<file path="src/rtl/wildcube_pkg.sv">
// Shared constants, state encoding and speed decode for the horizontal-line
// motion controller and its line counter.
package wildcube_pkg;

  localparam logic [15:0] START_Y = 16'd324;
  localparam logic [15:0] TOP_Y   = 16'd630;
  localparam logic [15:0] BOT_Y   = 16'd18;
  localparam int          BURST   = 2;
  localparam int          BURST_W = 8;
  localparam int          DIV_W   = 3;

  typedef enum logic [1:0] {
    IDLE   = 2'd0,
    LOAD   = 2'd1,
    RUN_UP = 2'd2,
    RUN_DW = 2'd3
  } state_t;

  // Frames per move event: spd 0..3 -> 8, 4, 2, 1.
  function automatic logic [3:0] k_of(input logic [1:0] spd);
    return 4'd8 >> spd;
  endfunction

endpackage

</file>
<file path="src/rtl/hline_motion_ctrl_if.sv">
// Link between the motion controller (master) and the line counter (slave):
// step enables, load strobe/value and the counter's limit flags.
interface hline_motion_ctrl_if;

  logic        UP;
  logic        DW;
  logic        LD;
  logic [15:0] D;
  logic        at_top;
  logic        at_bot;

  modport master (output UP, output DW, output LD, output D,
                  input at_top, input at_bot);
  modport slave  (input UP, input DW, input LD, input D,
                  output at_top, output at_bot);

endinterface

</file>
<file path="src/rtl/frame_prescaler.sv">
// Counts frame pulses and emits a one-cycle tick on every K-th counted frame,
// with K chosen by spd at the moment of comparison.
module frame_prescaler
  import wildcube_pkg::*;
(
  input  logic       clk,
  input  logic       reset,
  input  logic       frame,
  input  logic [1:0] spd,
  input  logic       hold,
  input  logic       clr,
  output logic       tick
);

  logic [DIV_W-1:0] div_reg;
  logic [DIV_W-1:0] div_next;
  logic [3:0]       k_m1;

  assign k_m1 = k_of(spd) - 4'd1;

  // A count already past a newly selected smaller K fires on the next frame.
  always_comb begin
    tick     = 1'b0;
    div_next = div_reg;
    if (clr) begin
      div_next = '0;
    end else if (frame && !hold) begin
      if ({1'b0, div_reg} >= k_m1) begin
        tick     = 1'b1;
        div_next = '0;
      end else begin
        div_next = div_reg + DIV_W'(1);
      end
    end
  end

  always_ff @(posedge clk or posedge reset) begin
    if (reset) div_reg <= '0;
    else       div_reg <= div_next;
  end

endmodule

</file>
<file path="src/rtl/hline_motion_ctrl.sv">
// Moves a horizontal line up and down between the counter limits, issuing
// bursts of one-pixel steps at a frame-divided rate.
module hline_motion_ctrl #(
  parameter logic [15:0] START_Y = wildcube_pkg::START_Y,
  parameter int          BURST   = wildcube_pkg::BURST
) (
  input  logic                 clk,
  input  logic                 reset,
  input  logic                 frame,
  input  logic                 start,
  input  logic                 freeze,
  input  logic [1:0]           spd,
  hline_motion_ctrl_if.master  lc,
  output logic                 dir,
  output logic                 moving
);

  import wildcube_pkg::*;

  state_t               state_reg;
  state_t               state_next;
  logic                 ld_reg;
  logic                 dir_reg;
  logic                 dir_next;
  logic [BURST_W-1:0]   burst_reg;
  logic [BURST_W-1:0]   burst_next;
  logic                 run;
  logic                 rev;
  logic                 step;
  logic                 tick;

  assign run  = (state_reg == RUN_UP) || (state_reg == RUN_DW);
  assign rev  = !start && !freeze &&
                (((state_reg == RUN_UP) && lc.at_top) ||
                 ((state_reg == RUN_DW) && lc.at_bot));
  assign step = lc.UP || lc.DW;

  // Start clears the divider, so a coincident frame pulse is discarded.
  frame_prescaler u_prescaler (
    .clk   (clk),
    .reset (reset),
    .frame (frame),
    .spd   (spd),
    .hold  (freeze || !run),
    .clr   (start || (state_reg == LOAD)),
    .tick  (tick)
  );

  always_ff @(posedge clk or posedge reset) begin
    if (reset) state_reg <= IDLE;
    else       state_reg <= state_next;
  end

  always_comb begin
    state_next = state_reg;
    if (start) begin
      state_next = LOAD;
    end else begin
      case (state_reg)
        IDLE:    state_next = IDLE;
        LOAD:    state_next = RUN_UP;
        RUN_UP:  if (rev) state_next = RUN_DW;
        RUN_DW:  if (rev) state_next = RUN_UP;
        default: state_next = IDLE;
      endcase
    end
  end

  always_comb begin
    lc.UP  = (state_reg == RUN_UP) && (burst_reg != '0) && !lc.at_top && !freeze;
    lc.DW  = (state_reg == RUN_DW) && (burst_reg != '0) && !lc.at_bot && !freeze;
    moving = run;
  end

  // A move event reloads the burst even if steps of the previous one remain.
  always_comb begin
    burst_next = burst_reg;
    dir_next   = dir_reg;
    if (start) begin
      burst_next = '0;
    end else if (state_reg == LOAD) begin
      burst_next = '0;
      dir_next   = 1'b1;
    end else if (rev) begin
      burst_next = '0;
      dir_next   = (state_reg == RUN_DW);
    end else if (tick) begin
      burst_next = BURST_W'(BURST);
    end else if (step) begin
      burst_next = burst_reg - BURST_W'(1);
    end
  end

  always_ff @(posedge clk or posedge reset) begin
    if (reset) begin
      ld_reg    <= 1'b0;
      dir_reg   <= 1'b1;
      burst_reg <= '0;
    end else begin
      ld_reg    <= (state_next == LOAD);
      dir_reg   <= dir_next;
      burst_reg <= burst_next;
    end
  end

  assign lc.LD = ld_reg;
  assign lc.D  = START_Y;
  assign dir   = dir_reg;

endmodule
</file>
<file path="src/flat_wrapper.sv">
// flat-port wrapper written by rule: the top's interface ports become plain ports
module hline_motion_ctrl_flat import wildcube_pkg::*;
#(
  parameter logic [15:0] START_Y = wildcube_pkg::START_Y,
  parameter int          BURST   = wildcube_pkg::BURST
)
  (clk, reset, frame, start, freeze, spd, dir, moving, lc_UP, lc_DW, lc_LD, lc_D, lc_at_top, lc_at_bot);
  hline_motion_ctrl_if lc_i ();
  input  logic clk;
  input  logic reset;
  input  logic frame;
  input  logic start;
  input  logic freeze;
  input  logic [1:0] spd;
  output logic dir;
  output logic moving;
  output wire logic [$bits(lc_i.UP)-1:0] lc_UP;
  output wire logic [$bits(lc_i.DW)-1:0] lc_DW;
  output wire logic [$bits(lc_i.LD)-1:0] lc_LD;
  output wire logic [$bits(lc_i.D)-1:0] lc_D;
  input wire logic [$bits(lc_i.at_top)-1:0] lc_at_top;
  input wire logic [$bits(lc_i.at_bot)-1:0] lc_at_bot;
  assign lc_UP = lc_i.UP;
  assign lc_DW = lc_i.DW;
  assign lc_LD = lc_i.LD;
  assign lc_D = lc_i.D;
  assign lc_i.at_top = lc_at_top;
  assign lc_i.at_bot = lc_at_bot;
  hline_motion_ctrl #(.START_Y(START_Y), .BURST(BURST)) u_core (.clk(clk), .reset(reset), .frame(frame), .start(start), .freeze(freeze), .spd(spd), .lc(lc_i), .dir(dir), .moving(moving));
endmodule
</file>
<file path="config.mk">
export PLATFORM = ihp-sg13g2
export DESIGN_NAME = hline_motion_ctrl_flat
export DESIGN_NICKNAME = d
export VERILOG_FILES = /design/src/rtl/wildcube_pkg.sv /design/src/rtl/hline_motion_ctrl_if.sv /design/src/rtl/frame_prescaler.sv /design/src/rtl/hline_motion_ctrl.sv /design/src/flat_wrapper.sv
export SDC_FILE = /design/constraint.sdc
export NUM_CORES = 1
export LEC_CHECK = 0
export BUFFER_PORTS_ARGS = -buffer_cell sg13g2_buf_2
export CORE_AREA = 20 20 83 86
export DETAILED_ROUTE_END_ITERATION = 10
export DIE_AREA = 0 0 103 106
export PLACE_DENSITY = 0.72
export SLEW_MARGIN = 20
export SYNTH_ARGS = -nofsm -noshare
export SYNTH_HDL_FRONTEND = slang
export SYNTH_HIERARCHICAL = 1
export SYNTH_SLANG_ARGS = --single-unit
</file>
<file path="constraint.sdc">
create_clock -name clk -period 3.3 [get_ports clk]
set_input_delay 0.33 -clock clk [delete_from_list [all_inputs] [get_ports clk]]
set_output_delay 0.33 -clock clk [all_outputs]
set_load 0.005 [all_outputs]
</file>
## Word level (Yosys, flattened, before mapping)

Cells that the tools add are included.

- Register bits: 15
- Output and inout port bits: 21
- Logic and storage cells: 60

- $add $sub $neg: 3
- Order comparisons: 1
- Equality and inequality tests: 4
- Shifts and indexed selects: 1
- Multiplexer cells: 17
- Bitwise gates (word level): 1
- Reduce and logical (&&, ||, !) cells: 28

Operator list:

| operator | count |
|---|---|
| 2-to-1 mux 8 bit | 5 |
| logical AND 1 bit | 11 |
| 2-to-1 mux 3 bit | 3 |
| case mux 2 bit (4 select lines) | 1 |
| nonzero test 8 bit | 1 |
| subtractor 8 x 1 -> 8 bit, second input constant | 1 |
| zero test 1 bit | 6 |
| 2-to-1 mux 2 bit | 3 |
| logical OR 1 bit | 5 |
| 2-to-1 mux 1 bit | 5 |
| nonzero test 5 bit | 1 |
| == test 2 x 1 -> 1 bit, second input constant | 2 |
| == test 2 bit, second input constant | 2 |
| greater-or-equal comparator 3 x 4 -> 1 bit | 1 |
| nonzero test 2 bit | 2 |
| right shift 4 x 2 -> 4 bit, first input constant | 1 |
| subtractor 4 x 1 -> 4 bit, second input constant | 1 |
| adder 3 x 1 -> 3 bit, second input constant | 1 |
| zero test 2 bit | 1 |
| AND reduction 2 bit | 1 |
| NOT 1 bit | 1 |

## Logic depth before layout (Yosys ltp)

Gate-level depths: netlist of the first run.

- Depth in word-level cells: 12
- Depth in mapped cells: 9

## By module

The synthesis of the first run kept the hierarchy.

By module, submodules not included:

| module | instances | cells an instance | area an instance (um^2) | sequential area each (um^2) |
|---|---|---|---|---|
| hline_motion_ctrl | 1 | 104 | 1447.9 | 587.9 |
| frame_prescaler | 1 | 30 | 390.0 | 147.0 |

## Least setup slack after synthesis of the first run

OpenSTA, ideal clock, no wires.

- Path type: input to register
- Start: input freeze
- End: register u_core.burst_reg[2]
- Setup time: 122 ps
- Arrival: 1177 ps
- Path slack: 2001 ps
- Cell stages on the path: 9
- Cells stage by stage: nand2b_2 -> nor2b_2 -> nand3_1 -> nor2_1 -> nor2_1 -> o21ai_1 -> buf_1 -> nor3_1 -> mux2_1

- Word-level cells in the longest chain between the ends: 9
- Elaborated cells between the ends (all ways): 16

RTL lines:

| what | RTL line | text |
|---|---|---|
| start, declared | flat_wrapper.sv:13 | `input logic freeze;` |
| logical OR 1 bit (*) | hline_motion_ctrl.sv:44 | `.hold (freeze \|\| !run),` |
| zero test 1 bit (*) | frame_prescaler.sv:27 | `end else if (frame && !hold) begin` |
| logical AND 1 bit (*) | frame_prescaler.sv:27 |  |
| 2-to-1 mux 1 bit (*) | frame_prescaler.sv:27 |  |
| 2-to-1 mux 1 bit (*) | frame_prescaler.sv:25 | `if (clr) begin` |
| named net u_core.tick | hline_motion_ctrl.sv:30 | `logic tick;` |
| 2-to-1 mux 8 bit | hline_motion_ctrl.sv:87 | `end else if (tick) begin` |
| 2-to-1 mux 8 bit | hline_motion_ctrl.sv:84 | `end else if (rev) begin` |
| 2-to-1 mux 8 bit | hline_motion_ctrl.sv:81 | `end else if (state_reg == LOAD) begin` |
| 2-to-1 mux 8 bit | hline_motion_ctrl.sv:79 | `if (start) begin` |
| end signal, assigned | hline_motion_ctrl.sv:102 | `burst_reg <= burst_next;` |
| end, declared | hline_motion_ctrl.sv:25 | `logic [BURST_W-1:0] burst_reg;` |

Mark *: on every way through the listed nets, which the timed path passes. The rest lies on a longest branch.
A chain may end at the register's enable or synchronous reset.

## Worst setup path in the final report of the first run

- Start: register u_core.state_reg[0]
- End: register u_core.burst_reg[5]

- Word-level cells in the longest chain between the ends: 12
- Elaborated cells between the ends (all ways): 27

RTL lines:

| what | RTL line | text |
|---|---|---|
| start, declared | hline_motion_ctrl.sv:20 | `state_t state_reg;` |
| start signal, assigned | hline_motion_ctrl.sv:51 | `else state_reg <= state_next;` |
| == test 2 bit | hline_motion_ctrl.sv:32 | `assign run = (state_reg == RUN_UP) \|\| (state_reg == RUN_DW);` |
| logical OR 1 bit | hline_motion_ctrl.sv:32 |  |
| zero test 1 bit | hline_motion_ctrl.sv:44 |  |
| logical OR 1 bit | hline_motion_ctrl.sv:44 |  |
| zero test 1 bit | frame_prescaler.sv:27 |  |
| logical AND 1 bit | frame_prescaler.sv:27 |  |
| 2-to-1 mux 1 bit | frame_prescaler.sv:27 |  |
| 2-to-1 mux 1 bit (*) | frame_prescaler.sv:25 |  |
| named net u_core.tick | hline_motion_ctrl.sv:30 |  |
| 2-to-1 mux 8 bit | hline_motion_ctrl.sv:87 |  |
| 2-to-1 mux 8 bit | hline_motion_ctrl.sv:84 |  |
| 2-to-1 mux 8 bit | hline_motion_ctrl.sv:81 |  |
| 2-to-1 mux 8 bit | hline_motion_ctrl.sv:79 |  |

Marked as above.

==> metrics.txt, run 1 <==
routing usage on Metal2=10.34%; Setup Skew=5.870 ps; CP Launch Type=flip-flop; footprint of the multi-input gates=841.9 um^2; Port Buf Inserts=13; Worst R2R Start=u_core/state_reg[0]; mapped cell area=1838 um^2; clk sinks=15; total track usage=4.441%; max-slew violation count=0; deepest level of the CTS H-tree=2; PwrDens=187.3 nW/um^2; unrepaired setup endpoints after global routing=false; FF/Latch Area=734.8 um^2; peak supply drop=0.9342 mV; mux contribution to synthesized area=6.022%; # IOs=30; Largest register FFs=8; Die X=103 um; sequential area share after synthesis=39.98%; leakage=0.1201 uW; Yosys warning count=5; clock transition at the registers of the reported paths=50 ps; max-fanout violation count=0; crit path from=u_core/state_reg[0]; routed wl Metal4=36 um; TritonCTS clock tree=done; initial antenna violation count=0; Slew @ Worst Pin=295.8 ps; Final Hold Viols=0; slowest cell delay on critical path=280 ps; WP data required=3370 ps; Post-Route WL=3.275 mm; global-route wire length before repair=5.140 mm; Arrival @ worst endpoint=1550 ps; DR WL Metal3=1.667 mm; outcome=finished, final reports clean; Final WS setup=1818 ps; Cell variety after synth=30; CP Class=flip-flop to flip-flop; placed cells=146; ratio of cells with drive above 1 in the final layout=15.79%; initial DRC count=37; Clock Latency Late Sink=190 ps; CTS Buffer Depth=2; GP Congestion=0.5559; GR Util Metal3=7.768%; die height=106 um; pre-CTS WS=1763 ps; crit-path cells=inv_1 -> o21ai_1 -> nor2_1 -> nor2_1 -> o21ai_1 -> buf_1 -> nor3_1 -> mux2_1; Hold Startpoint=start; grt ovf=0; hold buffers post-CTS=0; XOR/XNOR Fraction of Synth Area=0.7898%; Seq cells post-synth=15; Worst Hold Class=input port to flip-flop; DRT Metal2 WL=1.570 mm; Vias per Instance=5.743; cts bufs inserted=5; post-synthesis cell count=134; Fin Setup TNS=0 ps; Max Clock Freq=0.6747 GHz; largest net degree at the start of global routing=9; Rows=16; final-stage net count=162; Core Area=3774 um^2; Die ar.=10,920 um^2; number of routed nets with antenna violations=0; Synth Area per Inst=13.72 um^2; vias in the first global route=885; Tapcells=0; clk root buf=buf_2; Crit. End Element=flip-flop; Fillers=222; Finished Layout Cells=152; per-cell routed wire length=21.55 um; CP max-delay cell=o21ai_1; highest net fanout along the worst path=8; area growth from synthesis to layout=8.292%; prevailing post-synth register cell=dfrbpq_1; antenna cells=0; final setup vio count=0; largest family of logic cells by synthesized area=simple AND/OR/NAND/NOR gates; Max Cap Violations=0; Simple-Gate Fraction of Synth Area=27.74%; slew margin rel.=88.20%; GR Util Metal4=0%; via count=873; Post-CTS Setup Inserts=0; Starting Density=48.70%; # DRC=0; post_cts resized=0; Final period util=44.91%; final core area utilization=52.74%; TritonRoute pass-1 iters=4; layer with the highest usage=Metal2; DP HPWL=2.625 mm; Compound-Gate Fraction of Synth Area=11.25%; final worst path period need=1482 ps
## critical path: cells and delay by family (launching register included)
kind | cells | cell delay (ps)
simple gates | 3 | 340
mux | 1 | 120
flops | 1 | 250
buf+inv | 2 | 270
compound gates | 2 | 390
## worst paths after layout
path / to / slack (ps) / cells past startpoint
hold / removal: u_core/lc.LD / 270 / 1
max in group asynchronous: u_core/burst_reg[5] / 2560 / 3
setup reg to reg: u_core/burst_reg[5] / 1820 / 8
min in group asynchronous: u_core/u_prescaler/div_reg[2] / 410 / 2
setup / recovery: u_core/burst_reg[5] / 1820 / 8
hold reg to reg: u_core/burst_reg[7] / 300 / 1
## stage by stage
stage | power, uW | area, um^2 | hold slack (ps)
6_report | 372.9 | 1990 | 268.6
5_1_grt | 389.9 | 1990 | 244.7
4_1_cts | 374.0 | 1990 | 262.0
3_5_place_dp | 302.9 | 1940 | 284.4
3_3_place_gp | 301.2 | 1940 | 280.2
2_1_floorplan | 291.1 | 1940 | 270.0
## final cells by class
cell class / instances / area share (%)
clock buffer: 5 / 2.279
sequential: 15 / 36.92
clock inverter: 1 / 0.2735
timing repair buffer: 18 / 7.748
multi-input combinational: 80 / 42.30
inverter: 17 / 4.649
tie: 16 / 5.834
## where the power goes
group | total, uW | internal, uW | switching (uW)
clock | 71.9 | 30.8 | 41.0
sequential | 258 | 253 | 4.64
combinational | 43.0 | 16.4 | 26.6
total | 373 | 301 | 72.2
## layer usage
metal | part of all wire (%) | up-vias
Metal1 | - | 462
Metal2 | 48 | 401
Metal3 | 51 | 10
Metal4 | 1.1 | 0
Metal5 | 0 | -
## cell usage in the layout, fill, tap and decap left out
cell	n
buf_2	18
inv_1	18
nor3_1	15
dfrbpq_1	15
tielo	13
o21ai_1	10
nor2_1	8
a21oi_1	6
mux2_1	5
buf_1	5
nand2b_1	4
nand3_1	4
and2_1	3
nor4_1	3
nand2_1	3
tiehi	3
or3_1	2
or2_1	2
or4_1	2
and3_1	2
a21o_1	2
a22oi_1	2
nand2b_2	1
mux2_2	1
nor4_2	1
xnor2_1	1
nor2b_2	1
or3_2	1
a21oi_2	1
## synthesized netlist by cell type, types with 2 or more instances
cell | n | area [um^2]
buf_1 | 18 | 130.6
inv_1 | 17 | 92.53
dfrbpq_1 | 15 | 734.8
nor3_1 | 15 | 136.1
o21ai_1 | 10 | 90.72
nor2_1 | 8 | 58.06
a21oi_1 | 6 | 54.43
mux2_1 | 5 | 90.72
nand2b_1 | 4 | 36.29
nand3_1 | 4 | 36.29
and2_1 | 3 | 27.22
nand2_1 | 3 | 21.77
nor4_1 | 3 | 32.66
a21o_1 | 2 | 25.40
a22oi_1 | 2 | 21.70
and3_1 | 2 | 25.40
or2_1 | 2 | 18.14
or3_1 | 2 | 25.40
or4_1 | 2 | 29.03
## cell families after synthesis
kind of cell / Yosys count
AOI/OAI and AO/OA: 21
xor gates and xnor gates: 1
buffers and inverters: 37
DFF: 15
muxes: 6
other: 2
and+or+nand+nor: 52
(Power assumes the default switching activity.)
==> inputs of run 2 (changes only) <==
Settings changed: ABC_AREA set to 1, PLACE_DENSITY 0.72 to 0.71.
Clock period 3.3 ns to 1.45 ns, I/O delays scaled along.
==> run 2 against run 1 <==
Clock power rose by 120%. Count of clock-buffer cells in the layout did not move. Clock skew rose by 1.8 ps. Highest routed layer unchanged. Sequential share of layout area rose by 0.59 points. Non-clock buffer count rose by 2. Core utilization fell by 0.58 points.
==> metrics.txt, run 2 <==
outcome=finished, final reports clean; largest net degree at the start of global routing=9 (unchanged); Hold WS=77.69 ps (-190.9 ps); CP delay by family, top=simple AND/OR/NAND/NOR gates; Yosys top cell area share=41.20% (+1.2 points); per-cell routed wire length=18.94 um (-12%); cts bufs inserted=5 (unchanged); most common cell after layout, fill and taps aside=nand2_1; Slew @ Worst Pin=198.8 ps (-97.02 ps); total track usage=4.248% (-0.19 points); Die ar.=10,920 um^2 (unchanged); Largest register FFs=8 (unchanged); highest net fanout along the worst path=8 (unchanged); CTS Buffer Depth=2 (unchanged); max-slew violation count=0 (unchanged); Fillers=225 (+1.4%); Final WS setup=150.5 ps (-1667 ps); via count=855 (-2.1%); # DRC=0 (unchanged); FF/Latch Area=738.5 um^2 (+0.49%); most frequent cells in the layout=27 x nand2_1, 20 x inv_1, 18 x buf_2; initial antenna violation count=0 (unchanged); clk root buf=buf_2; TritonCTS clock tree=done; crit-path cells=inv_1 -> nor2_1 -> inv_1 -> nor3_2 -> and2_1 -> nor2_2 -> buf_1 -> nand4_1 -> nand2_1; area growth from synthesis to layout=10.38%; prevailing post-synth register cell=dfrbpq_1; final-stage net count=171 (+5.6%); Arrival @ worst endpoint=1360 ps (-190 ps); number of routed nets with antenna violations=0 (unchanged); ratio of cells with drive above 1 in the final layout=20.50% (+4.7 points); Cell variety after synth=24 (-20%); CP Launch Type=flip-flop; antenna cells=0 (unchanged); CP most frequent cell=inv_1; clock transition at the registers of the reported paths=40 ps (about the same); GP Congestion=0.5914 (+6.4%); vias in the first global route=854 (-3.5%); DR WL Metal3=1.468 mm (-12%); CP max-delay cell=dfrbpq_1; Port Buf Inserts=13 (unchanged); DRT Metal2 WL=1.508 mm (-3.9%); final worst path period need=1300 ps (-182.5 ps); Seq cells post-synth=15 (unchanged); Final period util=89.62% (+45 points); top cells by area, synth=dfrbpq_1 41%, nand2_1 11%, nand3_1 7.1%; CP bufs+invs=3 (+1); post-synthesis cell count=139 (+3.7%); DP HPWL=2.486 mm (-5.3%); Die X=103 um (unchanged); Hold Crit Depth=1 (unchanged); mapped cell area=1784 um^2 (-3.0%); leakage=0.1187 uW (-1.2%); Crit. End Element=flip-flop; peak supply drop=3.738 mV (+300%); Hold EP=u_core/lc.LD; Setup Skew=7.715 ps (+1.845 ps); footprint of the multi-input gates=776.6 um^2 (-7.8%); sequential area share after synthesis=41.20% (+1.2 points); hold buffers post-CTS=0 (unchanged); initial DRC count=57 (+54%); Yosys warning count=5 (unchanged); Core Area=3774 um^2 (unchanged); Hold Startpoint=start; Worst R2R Start=u_core/state_reg[1]; deepest level of the CTS H-tree=2 (unchanged); WP data required=1510 ps (-1860 ps); area leader, netlist=dfrbpq_1; routed wl Metal4=73 um (+100%); r2r worst-path depth=9 (+1); placed cells=151 (+3.4%); Rows=16 (unchanged); global-route wire length before repair=4.989 mm (-2.9%); slowest cell delay on critical path=220 ps (-60 ps); pre-CTS WS=178.0 ps (-1585 ps); Tapcells=0 (unchanged); die height=106 um (unchanged); CP Class=flip-flop to flip-flop; Post-Route WL=3.050 mm (-6.9%); Final Hold Viols=0 (unchanged); Finished Layout Cells=161 (+5.9%); clk sinks=15 (unchanged); PwrDens=470.3 nW/um^2 (+150%); Max Cap Violations=0 (unchanged); Synth Area per Inst=12.83 um^2 (-6.5%); R2R Path End=u_core/burst_reg[3]; # IOs=30 (unchanged); setup slack, reg-to-reg=150 ps (-1670 ps); grt ovf=0 (unchanged); Worst Hold Class=input port to flip-flop; cell with the most instances after synthesis=nand2_1; TritonRoute pass-1 iters=4 (unchanged); slew margin rel.=92.07% (+3.9 points); Fin Setup TNS=0 ps (unchanged); Starting Density=47.26% (-1.4 points); Max Clock Freq=0.7695 GHz (+14%); final setup vio count=0 (unchanged); Vias per Instance=5.311 (-7.5%); max-fanout violation count=0 (unchanged); Clock Latency Late Sink=180 ps (about the same); top post-synthesis cells by count=27 x nand2_1, 19 x inv_1, 16 x buf_1
-- run 2: cell count changes in the layout (fill, tap and decap cells not counted), moves of 6 or more --
cell	before	now
nand2_1	3	27
nand3_1	4	14
nand4_1	0	8
nor2_1	8	2
nor3_1	15	3
o21ai_1	10	4
-- run 2: power by group --
group | total [uW] | switching [uW] | internal (uW)
registers | 607 | 16.9 | 590
logic | 157 | 92.7 | 64.6
clock network | 161 | 91.0 | 70.1
total | 926 | 201 | 725
-- run 2: per-stage QoR --
stage | area, um^2 | power, uW | utilization, %
2_1_floorplan | 1885 | 730.6 | -
3_3_place_gp | 1885 | 753.0 | 49.95
3_5_place_dp | 1885 | 756.0 | 49.95
4_1_cts | 1936 | 916.1 | 51.30
5_1_grt | 1969 | 971.3 | 52.16
6_report | 1969 | 925.8 | 52.16
-- run 2: repair_timing --
| action | in CTS | in global routing |
|---|---|---|
| setup buffers | 0 | 4 |
| resized for setup | 0 | 2 |
| setup endpoints to repair | 0 | 2 |
-- run 2: layout make-up --
class,instances,area share [%]
tie cells,16,5.899
flip-flops and latches,15,37.51
clock inverters,1,0.2765
multi-input cells,83,39.45
inverters,21,5.991
repair buffers,20,8.571
clock buffers,5,2.304
-- run 2: cells by family (layout without fill, tap and decap cells) --
family	after synthesis	count (layout)	synth area share, %
compound gates	9	9	4.578
simple gates	69	69	34.89
flops	15	15	41.20
xor+xnor	5	5	4.069
buf+inv	39	47	14.45
other cells	2	16	0.8138
-- run 2: how the worst max path moves through the flow --
stage                        start             endpoint  depth (start not counted)
4_1_cts        u_core/burst_reg[1]                lc_DW                          7
3_5_place_dp   u_core/state_reg[1]  u_core/burst_reg[3]                          9
6_report       u_core/state_reg[1]  u_core/burst_reg[3]                          9
2_1_floorplan  u_core/state_reg[1]  u_core/burst_reg[2]                          9
5_1_grt        u_core/burst_reg[0]                lc_DW                          7
3_3_place_gp   u_core/state_reg[1]  u_core/burst_reg[3]                          9
-- run 2: layer usage --
metal	vias up	global-route usage, %	part of all wire (%)
Metal1	463	-	-
Metal2	372	10.16	49
Metal3	20	7.242	48
Metal4	0	0	2.4
Metal5	-	0	0
-- run 2: worst register-to-register path: stages, from the launching register on --
cell      delay, ps
dfrbpq_1        220
inv_1            70
nor2_1          140
inv_1           110
nor3_2          150
and2_1          140
nor2_2           80
buf_1           150
nand4_1          80
nand2_1          50
==> inputs of run 3 (changes only) <==
Settings changed: PLACE_DENSITY 0.71 to not set, PLACE_DENSITY_LB_ADDON set to 0.1, SLEW_MARGIN 20 to 25.
==> run 3 against run 2 <==
Highest routed layer unchanged. Clock skew is 6.0 ps lower. Sequential power about the same. Critical endpoint is now lc_UP. Final cell count down 0.62%. Count of clock-buffer cells in the layout stayed put. Total power up 0.25%. Clock power is 2% higher. Worst setup slack worse by 83 ps. Largest cell class unchanged.
==> metrics.txt, run 3 (same netlist as run 2, synthesis figures left out) <==
outcome=finished, final reports clean; global-route wire length before repair=4.903 mm (-1.7%); Starting Density=47.26% (unchanged); CP Class=flip-flop to output port; Logic pwr share=17.0% (about the same); per-cell routed wire length=19.76 um (+4.3%); Final Hold Viols=0 (unchanged); switching part of the total=22.29% (+0.63 points); Sequential Power Share=65.2% (-0.4 points); most common cell after layout, fill and taps aside=nand2_1; DRT Metal2 WL=1.717 mm (+14%); DP Area=1885 um^2 (unchanged); most frequent cells in the layout=27 x nand2_1, 20 x inv_1, 18 x buf_2; Final period util=95.31% (+5.7 points); Die X=103 um (unchanged); final-stage net count=170 (-0.58%); GP Congestion=0.5276 (-11%); clk root buf=buf_2; final core area utilization=51.88% (-0.29 points); NetSw=206.9 uW (+3.1%); grt ovf=0 (unchanged); # DRC=0 (unchanged); Post-CTS Setup Inserts=0 (unchanged); Port Buf Inserts=13 (unchanged); die height=106 um (unchanged); vias in the first global route=800 (-6.3%); final setup vio count=0 (unchanged); number of routed nets with antenna violations=0 (unchanged); Finished Layout Cells=160 (-0.62%); initial DRC count=106 (+86%); final worst path period need=1382 ps (+82.53 ps); total track usage=4.344% (+0.096 points); slew margin rel.=91.99% (about the same); max-slew violation count=0 (unchanged); Die ar.=10,920 um^2 (unchanged); ratio of cells with drive above 1 in the final layout=19.38% (-1.1 points); deepest level of the CTS H-tree=2 (unchanged); largest net degree at the start of global routing=9 (unchanged); WP data required=1310 ps (-200 ps); Vias per Instance=5.163 (-2.8%); DP HPWL=2.487 mm (about the same); CTS Buffer Depth=2 (unchanged); Tapcells=0 (unchanged); DR WL Metal3=1.408 mm (-4.1%); Core Area=3774 um^2 (unchanged); cts bufs inserted=5 (unchanged); post_cts resized=0 (unchanged); via count=826 (-3.4%); Hold WS=63.24 ps (-14.44 ps); Post-Route WL=3.161 mm (+3.6%); # IOs=30 (unchanged); peak supply drop=4.651 mV (+24%); Worst Hold Class=input port to flip-flop; TritonCTS clock tree=done; highest net fanout along the worst path=5 (-3); Crit. End Element=output port; initial antenna violation count=0 (unchanged); Slew @ Worst Pin=200.9 ps (+2.162 ps); Clock Latency Late Sink=190 ps (about the same); Rows=16 (unchanged); CP Launch Type=flip-flop; max-fanout violation count=0 (unchanged); antenna cells=0 (unchanged); Fillers=238 (+5.8%); Max Cap Violations=0 (unchanged); Largest register FFs=8 (unchanged); placed cells=151 (unchanged); Setup Skew=1.719 ps (-5.995 ps); hold buffers post-CTS=0 (unchanged); internal power=721.2 uW (-0.55%); clock transition at the registers of the reported paths=50 ps (about the same); leakage=0.1177 uW (-0.87%); Arrival @ worst endpoint=1240 ps (-120 ps); PwrDens=474.1 nW/um^2 (+0.81%); routed wl Metal4=35 um (-52%); Max Clock Freq=0.7236 GHz (-6.0%); power share of the clock group=17.8% (+0.4 points); TritonRoute pass-1 iters=4 (unchanged); clk sinks=15 (unchanged); post-route cell area=1958 um^2 (-0.55%); area growth from synthesis to layout=9.766%
## run 3: changes by cell type in the layout (fill, tap and decap cells not counted), sizes merged
cell  previous run  this run
buf             25        24
## run 3: worst max-delay path, stage by stage, from the launching register on
cell and delay, ps:
dfrbpq_1 230, nor2_2 80, nand3_1 170, nor3_2 170, nand3_1 190, nand2_1 90
nor3_1 40, buf_2 80
## run 3: power by group through the flow
stage,registers (uW),logic [uW],clock network (uW)
after floorplan,609,121,0
after global placement,613,145,0
after detailed placement,613,144,0
after CTS,605,145,172
after global routing,607,179,191
final,605,158,165
## run 3: final timing paths
| check | to | start | slack, ps | cells past startpoint |
|---|---|---|---|---|
| max in group asynchronous | u_core/burst_reg[2] | reset | 900 | 3 |
| hold / removal | u_core/lc.LD | start | 60 | 1 |
| hold reg to reg | u_core/dir | u_core/dir | 290 | 2 |
| min in group asynchronous | u_core/u_prescaler/div_reg[0] | reset | 210 | 2 |
| setup reg to reg | u_core/burst_reg[1] | u_core/burst_reg[0] | 150 | 9 |
| setup / recovery | lc_UP | u_core/burst_reg[0] | 70 | 7 |
## run 3: routing by layer
layer	GRT usage [%]	share of wire, %
Metal5	0	0
Metal4	0	1.1
Metal3	6.847	45
Metal2	11.17	54
## run 3: metrics by stage
step	TNS, ps	total power (uW)	setup WS [ps]
5_1_grt	-146.3	977.4	-77.61
3_5_place_dp	0	757.5	176.6
4_1_cts	0	921.8	62.34
3_3_place_gp	0	757.8	206.3
2_1_floorplan	0	730.6	349.9
6_report	0	928.2	67.95
## run 3: area by class of cell
type                       instances  area, um^2  share of cell area (%)
inverter                          21       117.9                   6.024
tie                               16       116.1                   5.931
sequential                        15       734.8                   37.53
timing repair buffer              19       161.5                   8.248
clock inverter                     1       5.443                  0.2780
clock buffer                       5       45.36                   2.317
multi-input combinational         83       776.6                   39.67
